**config.mk**
```make
export PLATFORM = asap7
export DESIGN_NAME = uart_tx
export DESIGN_NICKNAME = d
export VERILOG_FILES = /design/src/rtl/uart_tx.sv
export SDC_FILE = /design/constraint.sdc
export NUM_CORES = 1
export LEC_CHECK = 0
export BUFFER_PORTS_ARGS = -buffer_cell BUFx4_ASAP7_75t_R
export CAP_MARGIN = 20
export CORE_MARGIN = 3
export CORE_UTILIZATION = 38
export CORNER = BC
export DETAILED_ROUTE_END_ITERATION = 16
export GPL_TIMING_DRIVEN = 1
export PLACE_DENSITY = 0.62
export RECOVER_POWER = 50
export SYNTH_ARGS = -nofsm -noshare
export SYNTH_HDL_FRONTEND = slang
export SYNTH_SLANG_ARGS = --single-unit
```
**constraint.sdc**
```tcl
# times in ps, capacitances in fF
create_clock -name clk -period 530 [get_ports clk]
set_input_delay 106 -clock clk [delete_from_list [all_inputs] [get_ports clk]]
set_output_delay 106 -clock clk [all_outputs]
set_load 1 [all_outputs]
```
**src/rtl/uart_tx.sv**
```systemverilog
// uart_tx -- 8N1 UART transmitter with double buffering (holding register
// THR in front of shift register TSR), paced by a 16x bit-rate tick.
//
// Ports:
//   clk          system clock, all state changes on its rising edge
//   reset        asynchronous, active-high reset
//   brg_tick     one-clk pulse at 16x the bit rate; the FSM and counters
//                only advance on clks where it is 1
//   d[7:0]       byte to transmit, captured on an accepted write
//   tx_wr_tick   one-clk write strobe into the THR
//   tx_ready     1 while the THR is empty (registered NOT thr_full)
//   tx_done_tick one-clk pulse after the final tick of each stop bit
//   tx           registered serial line, idle high
//   dbg_state    one-hot FSM state {STOP, DATA, START, IDLE}
//
// Write handshake: tx_wr_tick acts as valid and tx_ready as ready. A byte is
// taken only on a clk where both are 1; a strobe while tx_ready=0 is dropped
// and nothing else changes. tx_ready falls on the clk after an accepted write.
module uart_tx #(
  parameter int STOP_TICKS = 16
) (
  input  logic       clk,
  input  logic       reset,
  input  logic       brg_tick,
  input  logic [7:0] d,
  input  logic       tx_wr_tick,
  output logic       tx_ready,
  output logic       tx_done_tick,
  output logic       tx,
  output logic [3:0] dbg_state
);

  localparam logic [3:0] IDLE  = 4'b0001;
  localparam logic [3:0] START = 4'b0010;
  localparam logic [3:0] DATA  = 4'b0100;
  localparam logic [3:0] STOP  = 4'b1000;

  localparam logic [4:0] BIT_LAST  = 5'd15;
  localparam logic [4:0] STOP_LAST = 5'(STOP_TICKS - 1);

  logic [3:0] state;
  logic [4:0] tick_cnt;
  logic [2:0] bit_cnt;
  logic [7:0] thr;
  logic [7:0] tsr;
  logic       thr_full;

  logic wr_accept;
  logic xfer;
  logic thr_full_next;

  assign dbg_state = state;

  // A transfer THR->TSR happens from IDLE, or on the last stop tick so the
  // next frame starts with no idle gap. Because tx_ready is NOT thr_full, a
  // write and a transfer can never land in the same clk.
  always_comb begin
    wr_accept     = tx_wr_tick & tx_ready;
    xfer          = brg_tick & thr_full &
                    ((state == IDLE) | ((state == STOP) & (tick_cnt == STOP_LAST)));
    thr_full_next = thr_full;
    if (wr_accept) begin
      thr_full_next = 1'b1;
    end else if (xfer) begin
      thr_full_next = 1'b0;
    end
  end

  always_ff @(posedge clk or posedge reset) begin
    if (reset) begin
      state        <= IDLE;
      tick_cnt     <= 5'd0;
      bit_cnt      <= 3'd0;
      thr          <= 8'd0;
      tsr          <= 8'd0;
      thr_full     <= 1'b0;
      tx_ready     <= 1'b1;
      tx_done_tick <= 1'b0;
      tx           <= 1'b1;
    end else begin
      thr_full     <= thr_full_next;
      tx_ready     <= ~thr_full_next;
      tx_done_tick <= 1'b0;
      if (wr_accept) begin
        thr <= d;
      end
      if (brg_tick) begin
        case (state)
          IDLE: begin
            if (thr_full) begin
              tsr      <= thr;
              tick_cnt <= 5'd0;
              state    <= START;
              tx       <= 1'b0;
            end
          end
          START: begin
            if (tick_cnt == BIT_LAST) begin
              tick_cnt <= 5'd0;
              bit_cnt  <= 3'd0;
              state    <= DATA;
              tx       <= tsr[0];
            end else begin
              tick_cnt <= tick_cnt + 5'd1;
            end
          end
          DATA: begin
            if (tick_cnt == BIT_LAST) begin
              tick_cnt <= 5'd0;
              tsr      <= {1'b0, tsr[7:1]};
              bit_cnt  <= bit_cnt + 3'd1;
              if (bit_cnt == 3'd7) begin
                state <= STOP;
                tx    <= 1'b1;
              end else begin
                // tsr[1] becomes the LSB after this shift
                tx <= tsr[1];
              end
            end else begin
              tick_cnt <= tick_cnt + 5'd1;
            end
          end
          STOP: begin
            if (tick_cnt == STOP_LAST) begin
              tx_done_tick <= 1'b1;
              tick_cnt     <= 5'd0;
              if (thr_full) begin
                tsr   <= thr;
                state <= START;
                tx    <= 1'b0;
              end else begin
                state <= IDLE;
              end
            end else begin
              tick_cnt <= tick_cnt + 5'd1;
            end
          end
          default: begin
            state    <= IDLE;
            tick_cnt <= 5'd0;
            tx       <= 1'b1;
          end
        endcase
      end
    end
  end

endmodule

```
==> results of run 1 <==
power by group:
part           total (uW)  switching (uW)  leakage, uW  internal (uW)
Clock                55.4            29.5     0.000457           25.9
Sequential            165            33.1      0.00374            132
Combinational         201            95.7       0.0115            105
worst paths after layout:
kind	end	slack, ps	depth (start not counted)
worst max register to register	tsr[1]	292	5
max in group asynchronous	dbg_state[0]	377	3
worst max-delay path	dbg_state[1]	280	2
worst min register to register	tx	39	1
worst min-delay path	tx	39	1
min in group asynchronous	thr[5]	106	3
metrics by stage:
stage	cells	setup slack (ps)	total power, uW	hold WS (ps)
after floorplan	218	325	342	38.1
after global placement	290	292	369	39.7
after detailed placement	290	292	369	40.0
after CTS	298	279	424	40.3
after global routing	298	275	439	42.2
final	298	280	422	39.5
cells by family (layout without fill, tap and decap cells):
| group | count (synthesis) | count (layout) | synth area share [%] |
|---|---|---|---|
| buf+inv | 29 | 49 | 6.39 |
| other cells | 1 | 32 | 0.160 |
| flops | 32 | 32 | 44.3 |
| simple gates | 58 | 58 | 20.2 |
| compound gates | 65 | 65 | 27.8 |
| xor+xnor | 2 | 2 | 1.17 |
state kept, by name, indices dropped and copies added, names as in the netlist, 3 cells and up:
| register | cells |
|---|---|
| tick_cnt | 5 |
| thr | 8 |
| bit_cnt | 3 |
| tsr | 8 |
| dbg_state | 4 |
layer usage:
| layer | vias to the layer above | part of all wire, % | routed length, um |
|---|---|---|---|
| M1 | 718 | - | - |
| M2 | 981 | 43 | 206 |
| M3 | 76 | 44 | 211 |
| M4 | 15 | 9.9 | 48 |
| M5 | 2 | 3.5 | 17 |
| M6 | 0 | 0 | 0 |
| M7 | - | 0 | 0 |
layout by cell type (no fill, tap or decap), types with 4 or more instances in the layout:
master / netlist / routed
AND3x1: 4 / 4
AO211x2: 7 / 7
INVx1: 19 / 19
BUFx2: 4 / 8
OAI21x1: 12 / 12
AO21x1: 26 / 26
NOR2x1: 6 / 6
AND4x1: 7 / 7
TIEHIx1: 1 / 32
NAND2x1: 10 / 10
DFFASRHQNx1: 32 / 32
BUFx4: 0 / 18
OR3x1: 5 / 5
OA21x2: 12 / 12
AND2x2: 13 / 13
cell type report:
type                            instances  share of cell area [%]
Clock buffer                            8                    2.12
Inverter                               22                    3.16
Multi-Input combinational cell        125                    41.5
Sequential cell                        32                    37.5
Tap cell                               60                    5.41
Tie cell                               32                    4.33
Timing Repair Buffer                   19                    5.91
critical path, delay by kind of cell (launching register included):
kind	cells	cell delay, ps
buffers and inverters	2	45
flip-flops	1	61
==> impl_metrics.yaml, run 1 <==
outcome:
  status: "complete, no violations"
grt:
  grtUsagem4_pct: 1.27
  grt_use_m3_pct: 4.95
  grt_max_degree: 33
  grt_pass1_wl_um: 788
  gr-usage-all-layers_pct: 2.86
  gr-total-overflow: 0
  busiest_layer: "M2"
  first_global_vias: 1600
  grtUsagem2_pct: 6.55
critical_path:
  crit_arrival_ps: 144
  path_class: "flop to primary output"
  cpMaxStageDelayCell: "DFFASRHQNx1"
  end_kind: "primary output"
  r2r-start: "dbg_state[2]"
  cp.required_ps: 424
  cp-startpoint: "dbg_state[1]"
  cp-start-kind: "flop"
  critical_path.max_stage_delay_ps: 61
  crit_chain: "INVx1 -> BUFx4"
  path_max_fanout: 7
cts:
  cts_buffers: 5
  cts.clk_slew.worst_paths_ps: 21
  root_buffer: "BUFx2"
  postCtsHoldBufs: 0
  cts_tree: "done"
  clock-sinks: 32
  clock_path_buffers: 2
  clkLatencyLatePin_ps: 37
  cts_setup_buffers: 0
  cts.htree.levels: 2
  cts_resized: 0
timing:
  period_minus_slack_ps: 250
  worst_pin_slew_ps: 110
  finalSetupViolCount: 0
  rsz0062_at_grt: "false"
  finalHoldViolCount: 0
  min_period_over_period_pct: 47.1
  final.setup.tns_ps: 0
  maxSlewViolCount: 0
  relSlewSlack_pct: 65.5
  clock.fmax_mhz: 4000
  finClkSkew_ps: 3.62
cells_and_area:
  layout-drive-gt1-share_pct: 30.7
  ff_latch_area_sq_um: 12.1
  multi_input_area_sq_um: 13.4
  nFillCells: 383
  finalInstanceArea_sq_um: 32.3
  syn_to_final_growth_pct: 18.1
  antenna_cells: 0
  fin_nets: 249
  fin_util_pct: 47.4
route:
  num_vias: 1792
  viasPerCell: 6.01
  drt-wirelength-per-cell_um: 1.62
  drt-initial-drc-count: 52
  wirelength_um: 484
  drc: 0
  drtPass1Iterations: 3
  final_antenna_net_count: 0
logic_synthesis:
  yosysSeqAreaShare_pct: 44.3
  synth_flop_cell: "DFFASRHQNx1"
  synth.top_cell.area_share_pct: 44.3
  yosys.area.top_type: "DFFASRHQNx1"
  synth.most_common_cell: "DFFASRHQNx1"
  synthCells: 187
  avgSynthCellArea_sq_um: 0.146
  netlist_area_sq_um: 27.4
  yosysWarningCount: 1
  synth.distinct_cells: 31
  synthTopCellsByCount: "DFFASRHQNx1, AO21x1, INVx1"
  synthArstFlopShare_pct: 100
  synth_area_leaders: "DFFASRHQNx1, AO21x1, AO211x2, OAI21x1, OA21x2"
  ys_ff_latch: 32
power_and_ir_drop:
  ir_drop_mv: 2.11
  p_leak_uw: 0.0157
  power-per-cell-area_nw_per_um2: 13000
hold_path:
  hp-class: "flop to flop"
  hold_start: "tx"
floorplanning:
  io_pins: 19
  rows: 30
  die_h_um: 14.5
  core_region_area_sq_um: 68.2
  start_util_pct: 40.1
  die_w_um: 14.5
  die_area_sq_um: 210
placed_design:
  gp_congestion: 0.560
  port_buffers: 18
  dp_hpwl_um: 368
  placedInstanceArea_sq_um: 31.7
flow_run:
  cap_viol_max_count: 0
Power figures use the tool's default switching activity.
==> inputs of run 2 (changes only) <==
clock period = 235 ps   (was 530 ps; I/O delays follow)
==> run 2 against run 1 <==
Count of clock-buffer cells in the layout down 1. Sequential power up 130%. First-iteration DRC count rose by 48%. Clock power rose to 2.6 times the previous value. Global-route usage up 0.30 points. Clock skew fell by 0.17 ps. Worst hold slack worse by 14 ps. Worst setup slack lost 260 ps. Routed wire length is 9.1% higher. Final cell count up 1.7%.
==> impl_metrics.yaml, run 2 (same netlist as run 1, synthesis figures left out) <==
outcome:
  status: "complete, no violations"
cts:
  clock-sinks: 32
  root_buffer: "BUFx2"
  cts_resized: 0
  cts_tree: "done"
  cts.clk_slew.worst_paths_ps: 24
  cts_setup_buffers: 0
  cts_buffers: 5
  clock_path_buffers: 2
  clkLatencyLatePin_ps: 38
  postCtsHoldBufs: 0
  cts.htree.levels: 2
grt:
  grt_max_degree: 18
  grt_pass1_wl_um: 858
  gr-usage-all-layers_pct: 3.16
  first_global_vias: 1760
  gr-total-overflow: 0
critical_path:
  crit_arrival_ps: 243
  end_kind: "flop"
  reg2reg_slack_ps: 16
  cp_num_buf_inv: 0
  path_class: "flop to flop"
  crit_family: "compound AO/OA/AOI/OAI gates"
  timing.rr.end: "tsr[5]"
  cp.required_ps: 259
  cp-start-kind: "flop"
  crit_chain: "OR4x1 -> NOR2x2 -> AO21x1 -> AOI21x1 -> OAI21x1"
  path_max_fanout: 8
  reg2regPathDepth: 5
  critical_path.max_stage_delay_ps: 58
  r2r-start: "tick_cnt[0]"
  cpMaxStageDelayCell: "DFFASRHQNx1"
power_and_ir_drop:
  p_int_uw: 611
  power-per-cell-area_nw_per_um2: 29900
  ir_drop_mv: 5.97
  fin_total_pwr_uw: 981
  switching_power_uw: 370
  p_comb_share_pct: 47.4
  seqPwrFrac_pct: 38.2
  p_leak_uw: 0.0162
  power_frac_clock_pct: 14.4
  sw_frac_of_total_pct: 37.7
floorplanning:
  rows: 30
  die_area_sq_um: 210
  core_region_area_sq_um: 68.2
  io_pins: 19
  die_h_um: 14.5
  start_util_pct: 40.1
  die_w_um: 14.5
placed_design:
  port_buffers: 18
  gp_congestion: 0.541
  placedInstanceArea_sq_um: 32.1
  dp_hpwl_um: 411
timing:
  period_minus_slack_ps: 219
  rsz0062_at_grt: "false"
  finalHoldViolCount: 0
  finClkSkew_ps: 3.45
  final.setup.tns_ps: 0
  finalSetupViolCount: 0
  clock.fmax_mhz: 4570
  min_period_over_period_pct: 93.1
  maxSlewViolCount: 0
  relSlewSlack_pct: 66.0
  fin_hold_ws_ps: 25.4
  worst_pin_slew_ps: 109
route:
  drt-wirelength-per-cell_um: 1.74
  wirelength_um: 528
  drc: 0
  drt-initial-drc-count: 77
  drtPass1Iterations: 2
  viasPerCell: 6.25
  final_antenna_net_count: 0
  num_vias: 1893
cells_and_area:
  top_regs: "thr (8), tsr (8), tick_cnt (5)"
  final_cell_mix: "DFFASRHQNx1, TIEHIx1, AO21x1, INVx1, BUFx4"
  layout-drive-gt1-share_pct: 32.1
  fin_nets: 254
  antenna_cells: 0
  syn_to_final_growth_pct: 20.0
  finalInstanceArea_sq_um: 32.8
hold_path:
  min_to: "thr[2]"
  hp-class: "input pin to flop"
  worst_hold_path.num_cells: 2
  hold_start: "d[2]"
flow_run:
  cap_viol_max_count: 0
[run 2: changes by cell type in the layout (fill, tap and decap cells not counted), sizes merged]
cell | previous run | this run
BUF | 27 | 31
INV | 22 | 23
[run 2: worst reg2reg max path, delay by kind of cell, from the launching register on]
family | cells | stage delay, ps
AO/OA/AOI/OAI | 3 | 85
AND/OR/NAND/NOR | 2 | 61
flip-flops | 1 | 58
[run 2: per-layer routing]
layer / vias up / wire length (um) / GRT usage [%]
M7: - / 0 / 0
M6: 0 / 0 / 0
M5: 0 / 21 / 1.35
M4: 15 / 48 / 1.46
M3: 94 / 244 / 5.83
M2: 1056 / 214 / 6.83
M1: 728 / - / -
[run 2: power by group through the flow]
stage	clock, uW	sequential [uW]	combinational [uW]
6_report	142	374	465
5_1_grt	150	379	490
4_1_cts	144	374	467
3_5_place_dp	0	380	465
3_3_place_gp	0	381	463
2_1_floorplan	0	368	404
[run 2: per-stage QoR]
step | utilization (%) | setup WS, ps | std cells
floorplan | - | 40.8 | 218
global placement | 47.1 | 31.6 | 295
detailed placement | 47.1 | 24.8 | 295
CTS | 48.2 | 21.8 | 303
global route | 48.1 | 8.80 | 303
finish | 48.1 | 16.3 | 303
[run 2: worst max path at each step]
stage	start	to	slack [ps]	depth (start not counted)
floorplan	tick_cnt[0]	tsr[0]	41	6
global placement	tick_cnt[0]	tsr[3]	32	5
detailed placement	tick_cnt[0]	tsr[3]	25	5
CTS	tick_cnt[0]	tsr[5]	22	5
global route	tick_cnt[0]	tsr[2]	9	5
finish	tick_cnt[0]	tsr[5]	16	5
[run 2: layout make-up]
| cell class | count | area, sq um |
|---|---|---|
| fill | 359 | 35.4 |
| multi-input combinational | 125 | 13.4 |
| sequential | 32 | 12.1 |
| timing repair buffer | 24 | 2.32 |
| tap | 60 | 1.75 |
| tie | 32 | 1.40 |
| inverter | 22 | 1.02 |
| clock buffer | 7 | 0.714 |
| clock inverter | 1 | 0.0729 |
